## src/rtl/execute.sv

```systemverilog
// Integer execute unit: operand-B selection, ALU, MVHI merge and signed
// branch/compare condition. Results are produced combinationally for
// same-cycle use and also registered for pipelined consumers.
module execute #(
  parameter int OP_BIT_WIDTH = 4,
  parameter int DBITS        = 32
) (
  input  logic                    clk,
  input  logic                    reset,
  input  logic [DBITS-1:0]        inRegd,
  input  logic [DBITS-1:0]        inReg1,
  input  logic [DBITS-1:0]        inReg2,
  input  logic [DBITS-1:0]        imm32,
  input  logic [15:0]             immHi,
  input  logic                    useZero,
  input  logic                    useImm,
  input  logic                    isMvhi,
  input  logic                    isBranchOrCond,
  input  logic [OP_BIT_WIDTH-1:0] opAlu,
  input  logic [OP_BIT_WIDTH-1:0] opCond,
  output logic [DBITS-1:0]        outAlu,
  output logic                    outCond,
  output logic [DBITS-1:0]        outAluQ,
  output logic                    outCondQ
);

  // ALU function codes
  localparam logic [3:0] ALU_ADD  = 4'b0000;
  localparam logic [3:0] ALU_SUB  = 4'b0001;
  localparam logic [3:0] ALU_AND  = 4'b0100;
  localparam logic [3:0] ALU_OR   = 4'b0101;
  localparam logic [3:0] ALU_XOR  = 4'b0110;
  localparam logic [3:0] ALU_NAND = 4'b1100;
  localparam logic [3:0] ALU_NOR  = 4'b1101;
  localparam logic [3:0] ALU_XNOR = 4'b1110;

  // Base condition selected by opCond[1:0]
  localparam logic [1:0] CND_F  = 2'b00;
  localparam logic [1:0] CND_EQ = 2'b01;
  localparam logic [1:0] CND_LT = 2'b10;
  localparam logic [1:0] CND_LE = 2'b11;

  logic [DBITS-1:0] op_a_s;
  logic [DBITS-1:0] op_b_s;
  logic [DBITS-1:0] alu_s;
  logic             base_cond_s;
  logic             cond_s;
  logic             unused_ok_s;

  // Signed less-than done with a true signed comparison so that operand
  // pairs whose difference overflows still order correctly.
  function automatic logic signed_lt(input logic [DBITS-1:0] a,
                                     input logic [DBITS-1:0] b);
    return ($signed(a) < $signed(b));
  endfunction

  assign op_a_s = inReg1;

  // opCond[2] only distinguishes zero-compare variants, which decode already
  // expresses by forcing operand B to zero.
  assign unused_ok_s = &{1'b1, opCond[2]};

  // Operand B select: zero has priority over immediate, register is fallback
  always_comb begin
    op_b_s = {DBITS{1'b0}};
    if (useZero) begin
      op_b_s = {DBITS{1'b0}};
    end else if (useImm) begin
      op_b_s = imm32;
    end else begin
      op_b_s = inReg2;
    end
  end

  // ALU function decode; MVHI merge overrides every ALU code
  always_comb begin
    alu_s = {DBITS{1'b0}};
    if (isMvhi) begin
      alu_s = {immHi, inRegd[DBITS-17:0]};
    end else begin
      case (opAlu[3:0])
        ALU_ADD:  alu_s = op_a_s + op_b_s;
        ALU_SUB:  alu_s = op_a_s - op_b_s;
        ALU_AND:  alu_s = op_a_s & op_b_s;
        ALU_OR:   alu_s = op_a_s | op_b_s;
        ALU_XOR:  alu_s = op_a_s ^ op_b_s;
        ALU_NAND: alu_s = ~(op_a_s & op_b_s);
        ALU_NOR:  alu_s = ~(op_a_s | op_b_s);
        ALU_XNOR: alu_s = ~(op_a_s ^ op_b_s);
        default:  alu_s = {DBITS{1'b0}};
      endcase
    end
  end

  // Condition evaluation: base compare, optional inversion, gated by class
  always_comb begin
    base_cond_s = 1'b0;
    case (opCond[1:0])
      CND_F:   base_cond_s = 1'b0;
      CND_EQ:  base_cond_s = (op_a_s == op_b_s);
      CND_LT:  base_cond_s = signed_lt(op_a_s, op_b_s);
      CND_LE:  base_cond_s = signed_lt(op_a_s, op_b_s) | (op_a_s == op_b_s);
      default: base_cond_s = 1'b0;
    endcase
    cond_s = isBranchOrCond & (base_cond_s ^ opCond[3]);
  end

  assign outAlu  = alu_s;
  assign outCond = cond_s;

  // Pipeline copy of the results; async reset clears the registered copy only
  always_ff @(posedge clk or posedge reset) begin
    if (reset) begin
      outAluQ  <= {DBITS{1'b0}};
      outCondQ <= 1'b0;
    end else begin
      outAluQ  <= alu_s;
      outCondQ <= cond_s;
    end
  end

endmodule

```

## config.mk

```make
export PLATFORM = asap7
export DESIGN_NAME = execute
export DESIGN_NICKNAME = d
export VERILOG_FILES = /design/src/rtl/execute.sv
export SDC_FILE = /design/constraint.sdc
export NUM_CORES = 1
export LEC_CHECK = 0
export CORE_MARGIN = 1
export CORE_UTILIZATION = 41
export CORNER = TC
export DETAILED_ROUTE_END_ITERATION = 8
export DONT_BUFFER_PORTS = 1
export HOLD_SLACK_MARGIN = 10.0
export SYNTH_ARGS = -nofsm -noshare
export SYNTH_HDL_FRONTEND = slang
export SYNTH_SLANG_ARGS = --single-unit
```

## constraint.sdc

```tcl
# times in ps, capacitances in fF
create_clock -name clk -period 1530 [get_ports clk]
set_input_delay 306 -clock clk [delete_from_list [all_inputs] [get_ports clk]]
set_output_delay 306 -clock clk [all_outputs]
set_load 3 [all_outputs]
```

==> Word level (Yosys, flattened, before mapping) <==
Cells that the tools add are included.
{ "word_totals": {"ram_bits": 0, "n_memories": 0, "mem_bits_ro": 0, "latch_bits": 0, "register_bits": 33, "elab_cells": 32} }
{ "op_classes": {"n_div": 0, "mux": 5, "reduce_logical": 2, "n_bitwise": 9, "order_cmp": 1, "n_shift": 0, "n_mul": 0, "n_eq_ne": 11, "add_sub_neg": 2} }
{ "ops": {"columns": ["operator", "n"], "rows": [
  ["case mux 32 bit (8 select lines)", 1],
  ["two-way mux 32 bit", 3],
  ["inverter 32 bit", 3],
  ["adder 32 bit", 1],
  ["AND 32 bit", 1],
  ["equality test 32 bit", 1],
  ["< comparator 32 bit", 1],
  ["OR 32 bit", 1],
  ["subtractor 32 bit", 1],
  ["XOR 32 bit", 1],
  ["equality test 4 x 3 -> 1 bit (second input constant)", 3],
  ["equality test 4 bit (second input constant)", 3],
  ["equality test 2 bit (second input constant)", 2],
  ["equality test 4 x 1 -> 1 bit (second input constant)", 1],
  ["zero test 4 bit", 1],
  ["case mux 1 bit (4 select lines)", 1],
  ["equality test 2 x 1 -> 1 bit (second input constant)", 1],
  ["zero test 2 bit", 1],
  ["AND 1 bit", 1],
  ["OR 1 bit", 1],
  ["XOR 1 bit", 1]
]} }

==> Depth between registers and ports, before layout <==
Gate-level depths: netlist of the first run.
{ "logic_depth": {"ltp_word": 7, "depth_mapped": 16, "mapped_depth_nobuf": 14} }

==> Least setup slack after synthesis of the first run <==
No wires, ideal clock.
{ "synth_path": {"kind": "input -> output", "startpoint": "input useZero", "endpoint": "output outAlu[28]", "slack_ps": 446.6, "cell_stages": 16, "t_arrival_ps": 777.4, "path_buffers": 3, "cell_sequence": "INVx1 > BUFx2 > BUFx2 > BUFx2 > AND3x1 > FAx1 > INVx1 > AO22x1 > OAI21x1 > AO21x1 > AO31x2 > AO21x2 > AO221x2 > AO21x1 > OA211x2 > OA22x2"} }
{ "synth_between": {"elab_chain_len": 5, "word_cells_on_any_way": 11, "classes_between": "add/sub (2); mux (3); bitwise (6)"} }
{ "synth_lines": {"columns": ["item", "line", "source"], "rows": [
  ["start, declared", "15", "input logic useZero,"],
  ["two-way mux 32 bit (*)", "66", "if (useZero) begin"],
  ["parallel branches: the longest is 2 deep, another holds subtractor 32 bit", null, null],
  ["case mux 32 bit (8 select lines) (*)", "81", "case (opAlu[3:0])"],
  ["two-way mux 32 bit (*)", "78", "if (isMvhi) begin"],
  ["end, declared", "21", "output logic [DBITS-1:0] outAlu,"]
]} }
Mark *: on every way between the ends.

==> Worst setup path after layout of the first run <==
{ "layout_path": {"startpoint": "input useImm", "endpoint": "output outAlu[28]"} }
{ "layout_between": {"elab_chain_len": 6, "word_cells_on_any_way": 12, "classes_between": "add/sub (2); mux (4); bitwise (6)"} }
{ "layout_lines": {"columns": ["item", "line", "source"], "rows": [
  ["start, declared", "16", "input logic useImm,"],
  ["two-way mux 32 bit (*)", "68", "end else if (useImm) begin"],
  ["two-way mux 32 bit (*)", "66", null],
  ["parallel branches: the longest is 2 deep, another holds subtractor 32 bit", null, null],
  ["case mux 32 bit (8 select lines) (*)", "81", null],
  ["two-way mux 32 bit (*)", "78", null]
]} }
Marks and branches as above.

==> results.sh, run 1 <==
export IMPL_final_common_cell="AO21x1"
export IMPL_clockBufferDepth=2
export IMPL_drcViolationCount=0
export IMPL_cts_num_sinks=33
export IMPL_status="completed"
export IMPL_grt_pass1_wl_um=5960
export IMPL_syn_inst=1191
export IMPL_utilization_pct=41.4
export IMPL_row_count=66
export IMPL_fmaxAchievable_ghz=0.898
export IMPL_area_delta_synth_final_pct=0.0661
export IMPL_cts_buffers=5
export IMPL_final_nets=1319
export IMPL_ys_seq_area_share_pct=9.50
export IMPL_cp_required_ps=1224
export IMPL_hold_start="isBranchOrCond"
export IMPL_leakagePower_uw=0.0980
export IMPL_critPathKind="in -> out"
export IMPL_worst_slew_pin_slew_ps=264
export IMPL_hold_path_cell_count=1
export IMPL_wl_per_cell_um=3.24
export IMPL_post_cts_resized=0
export IMPL_place_congestion=0.614
export IMPL_clk_pin_slew_ps=19
export IMPL_firstDrtPassIters=4
export IMPL_io_pins=224
export IMPL_startpoint_type="input pin"
export IMPL_hold_viol=0
export IMPL_grt_max_degree=78
export IMPL_port_buffers=0
export IMPL_die_area_um2=397
export IMPL_startpoint="useImm"
export IMPL_via_per_inst=9.17
export IMPL_ys_types=50
export IMPL_min_period_ps=1114
export IMPL_hold_slack_ps=262
export IMPL_critPathMaxFanout=41
export IMPL_dr_wl_m3_um=1720
export IMPL_wl_m4_um=728
export IMPL_root_buffer="BUFx4"
export IMPL_wl_m2_um=1590
export IMPL_diodes=0
export IMPL_irDropWorstVdd_mv=0.376
export IMPL_setup_violations=0
export IMPL_power_density_nw_per_um2=1120
export IMPL_cts_tree="built"
export IMPL_overflow=0
export IMPL_synth_seq_cells=33
export IMPL_finalSetupTns_ps=0
export IMPL_max_cap_viol_count=0
export IMPL_grtUsageTotal_pct=12.3
export IMPL_fin_crit_sh_pct=72.8
export IMPL_slew_headroom_pct=17.6
export IMPL_ant_nets=0
export IMPL_synthFlopType="DFFASRHQNx1"
export IMPL_synth_avg_cell_area_um2=0.111
export IMPL_rsz0062_at_grt="false"
export IMPL_ys_top_cells_by_area="DFFASRHQNx1, AO21x1, AND2x2"
export IMPL_floorplan_initialDensity_pct=41.4
export IMPL_layout_drive_gt1_share_pct=36.6
export IMPL_grt_pass1_vias=10074
export IMPL_netlist_area_leader_share_pct=9.50
export IMPL_hold_path_class="in -> reg"
export IMPL_cts_hold_buf=0
export IMPL_async_reset_ff_share_pct=100
export IMPL_totalWireLength_um=4180
export IMPL_core_area_um2=319
export IMPL_synth_area_um2=132
export IMPL_yosysTopAreaCell="DFFASRHQNx1"
export IMPL_die_w_um=19.9
export IMPL_die_y_um=19.9
export IMPL_hold_end="outCondQ"
export IMPL_dp_hpwl_um=3280
export IMPL_layout_common_cells="AO21x1, AND2x2, INVx1"
export IMPL_drt_iter0_drc=317
export IMPL_maxSlewViolCount=0
export IMPL_yosys_warnings=1
export IMPL_h_tree_depth=2
export IMPL_vias=11853
export IMPL_cp_arrival_ps=808
export IMPL_post_cts_setup_buffers=0
export IMPL_worst_setup_path_end_kind="output port"
## worst max-delay path by stage
| stage | end | slack [ps] | cells past startpoint |
|---|---|---|---|
| finish | outAlu[28] | 416 | 14 |
| detailed placement | outAlu[28] | 424 | 14 |
| floorplan | outAlu[28] | 447 | 16 |
| global route | outCond | 403 | 14 |
| CTS | outAlu[28] | 423 | 14 |
| global placement | outAlu[28] | 426 | 14 |
## cells in the mapped netlist, types with 36 or more instances
cell       n
AO21x1   128
AND2x2   114
INVx1     97
OA21x2    73
MAJx2     65
AND3x1    62
BUFx2     60
OR3x1     57
AOI21x1   51
NAND2x1   49
NOR2x1    46
XNOR2x2   44
AND4x1    36
## per-stage QoR
stage                     area [um^2]  total power [uW]  worst slack, ps  std cells
after detailed placement          131               132              424       1285
after global routing              132               153              403       1292
after CTS                         132               148              423       1292
after floorplan                   133               125              447       1223
after global placement            131               131              426       1285
final                             132               148              416       1292
## worst max-delay path, cell delays in order
cell and delay [ps]:
INVx4 42, AO21x1 54, AND3x1 39, FAx1 31, INVx1 20, AO22x1 30, OAI21x1 17, AO21x1 39
AO31x2 32, AO21x2 38, AO221x2 49, AO21x1 25, OA211x2 35, OA22x2 36
## cell type report
cell class                 count  area (um^2)
fill                        1712          187
multi-input combinational    986          109
sequential                    33         12.5
inverter                      98         4.34
tap                          132         3.85
tie                           33         1.44
clock buffer                   7        0.758
timing repair buffer           3        0.262
## routing by layer
layer  part of all wire (%)  global-route usage, %  vias up
M7                        0                      0        -
M6                        0                      0        0
M5                      3.4                   2.43        4
M4                       17                   5.59      122
M3                       41                   21.4     1008
M2                       38                   30.9     6445
M1                        -                      -     4274
## power breakdown
part / switching [uW] / leakage, uW / internal, uW
clock: 7.53 / 0.000904 / 8.70
combinational: 59.5 / 0.0911 / 46.6
sequential: 0.821 / 0.00603 / 25.0
## cells by family after synthesis
logic type	count (synthesis)	share of synthesized area (%)
compound gates	427	38.6
buf+inv	171	7.99
simple gates	440	30.8
xor+xnor	53	6.50
fa+ha+maj	66	6.63
other cells	1	0.0332
flops	33	9.50
## registers in the layout, summed over array words and instances, names as in the netlist
| signal | cells |
|---|---|
| outAluQ | 32 |
| outCondQ | 1 |
Note: power is estimated with default switching activity, not from simulation.
==> inputs of run 2 (changes only) <==
Clock period 1530 ps to 1050 ps, I/O delays scaled along.
==> results.sh, run 2 (synthesis results as in run 1) <==
export IMPL_post_place_ws_ps=139
export IMPL_worst_slew_pin_slew_ps=263
export IMPL_path_buf_inv=2
export IMPL_diodes=0
export IMPL_totalWireLength_um=4190
export IMPL_drcViolationCount=0
export IMPL_fin_crit_sh_pct=90.9
export IMPL_grtUsageTotal_pct=12.3
export IMPL_hold_path_class="in -> reg"
export IMPL_row_count=66
export IMPL_fmaxAchievable_ghz=1.05
export IMPL_h_tree_depth=2
export IMPL_path_cells="INVx2 > AND3x1 > FAx1 > INVx1 > AO22x1 > OAI21x1 > AO21x1 > AO31x2 > AO21x2 > AO221x2 > AO21x1 > OA211x2 > OA22x2"
export IMPL_overflow=0
export IMPL_floorplan_initialDensity_pct=41.4
export IMPL_firstDrtPassIters=4
export IMPL_layout_drive_gt1_share_pct=36.6
export IMPL_grt_max_degree=78
export IMPL_leakagePower_uw=0.0983
export IMPL_area_delta_synth_final_pct=0.177
export IMPL_fillers=1676
export IMPL_largest_reg_flops=32
export IMPL_slowest_delay_ps=83
export IMPL_dr_wl_m3_um=1720
export IMPL_grt_pass1_vias=9996
export IMPL_port_buffers=0
export IMPL_post_cts_resized=0
export IMPL_cts_num_sinks=33
export IMPL_largestRegisters="outAluQ: 32 flops, outCondQ: 1 flops"
export IMPL_status="completed"
export IMPL_crit_family="compound AO/OA/AOI/OAI gates"
export IMPL_fin_ws_ps=95.5
export IMPL_final_common_cell="AO21x1"
export IMPL_wl_m4_um=733
export IMPL_cts_hold_buf=0
export IMPL_max_cap_viol_count=0
export IMPL_setup_violations=0
export IMPL_slew_headroom_pct=17.7
export IMPL_maxSlewViolCount=0
export IMPL_die_y_um=19.9
export IMPL_die_area_um2=397
export IMPL_rsz0062_at_grt="false"
export IMPL_hold_viol=0
export IMPL_seq_power_share_pct=17.4
export IMPL_layout_common_cells="AO21x1, AND2x2, INVx1"
export IMPL_clkPwrFrac_pct=10.9
export IMPL_startpoint_type="input pin"
export IMPL_worst_path_most_repeated_cell="AO21x1"
export IMPL_ant_nets=0
export IMPL_p_sw_uw=98.9
export IMPL_clockBufferDepth=2
export IMPL_dp_hpwl_um=3280
export IMPL_min_period_ps=954
export IMPL_wl_per_cell_um=3.24
export IMPL_grt_pass1_wl_um=5960
export IMPL_core_area_um2=319
export IMPL_io_pins=224
export IMPL_placedCellCount=1286
export IMPL_clk_pin_slew_ps=19
export IMPL_instances_no_fill=1293
export IMPL_power_density_nw_per_um2=1640
export IMPL_post_cts_setup_buffers=0
export IMPL_vias=11925
export IMPL_swShare_pct=45.8
export IMPL_critPathMaxFanout=77
export IMPL_critPathKind="in -> out"
export IMPL_cts_tree="built"
export IMPL_irDropWorstVdd_mv=0.528
export IMPL_cp_arrival_ps=745
export IMPL_place_congestion=0.611
export IMPL_cts_buffers=5
export IMPL_die_w_um=19.9
export IMPL_via_per_inst=9.22
export IMPL_worst_setup_path_end_kind="output port"
export IMPL_root_buffer="BUFx4"
export IMPL_cpMaxStageDelayCell="INVx2"
export IMPL_largest_register="outAluQ"
export IMPL_drt_iter0_drc=371
export IMPL_finalSetupTns_ps=0
export IMPL_comb_power_share_pct=71.7
export IMPL_final_nets=1320
export IMPL_intPower_uw=117
export IMPL_cp_required_ps=840
export IMPL_wl_m2_um=1590
==> run 2: cell types whose count changed in the layout (fill, tap and decap cells not counted) <==
cell | previous run | this run
BUFx6f | 0 | 1
==> run 2: power groups by stage <==
| stage | sequential (uW) | clock [uW] | combinational [uW] |
|---|---|---|---|
| finish | 37.6 | 23.6 | 155 |
| global route | 37.8 | 25.1 | 161 |
| CTS | 37.6 | 24.0 | 154 |
| detailed placement | 38.5 | 0 | 153 |
| global placement | 38.4 | 0 | 153 |
| floorplan | 38.3 | 0 | 144 |
==> run 2: routing by layer <==
metal  vias up  share of wire [%]  track usage (%)
M6           0                  0                0
M3        1117                 41             21.3
M1        4278                  -                -
M2        6412                 38             30.4
M5           0                3.4             2.42
M4         118                 17             6.21
M7           -                  0                0
==> run 2: path summary, 6_finish.rpt <==
check                      slack [ps]  depth (start not counted)            from          end
max                                96                         13         useZero   outAlu[28]
max in group asynchronous         805                          1           reset  outAluQ[11]
min                               166                          1  isBranchOrCond     outCondQ
min in group asynchronous         205                          1           reset  outAluQ[21]
==> run 2: final cells by class <==
type / instances / area [um^2] / share of cell area (%)
multi-input combinational: 986 / 109 / 82.3
sequential: 33 / 12.5 / 9.48
tap: 132 / 3.85 / 2.92
timing repair buffer: 4 / 0.408 / 0.309
clock buffer: 7 / 0.758 / 0.575
tie: 33 / 1.44 / 1.09
inverter: 98 / 4.34 / 3.29
==> run 2: metrics by stage <==
stage	util, %	power (uW)	area [um^2]	hold slack [ps]
global route	41.4	224	132	165
finish	41.4	216	132	166
detailed placement	41.2	192	131	225
global placement	41.2	191	131	224
floorplan	-	183	133	223
CTS	41.4	215	132	165
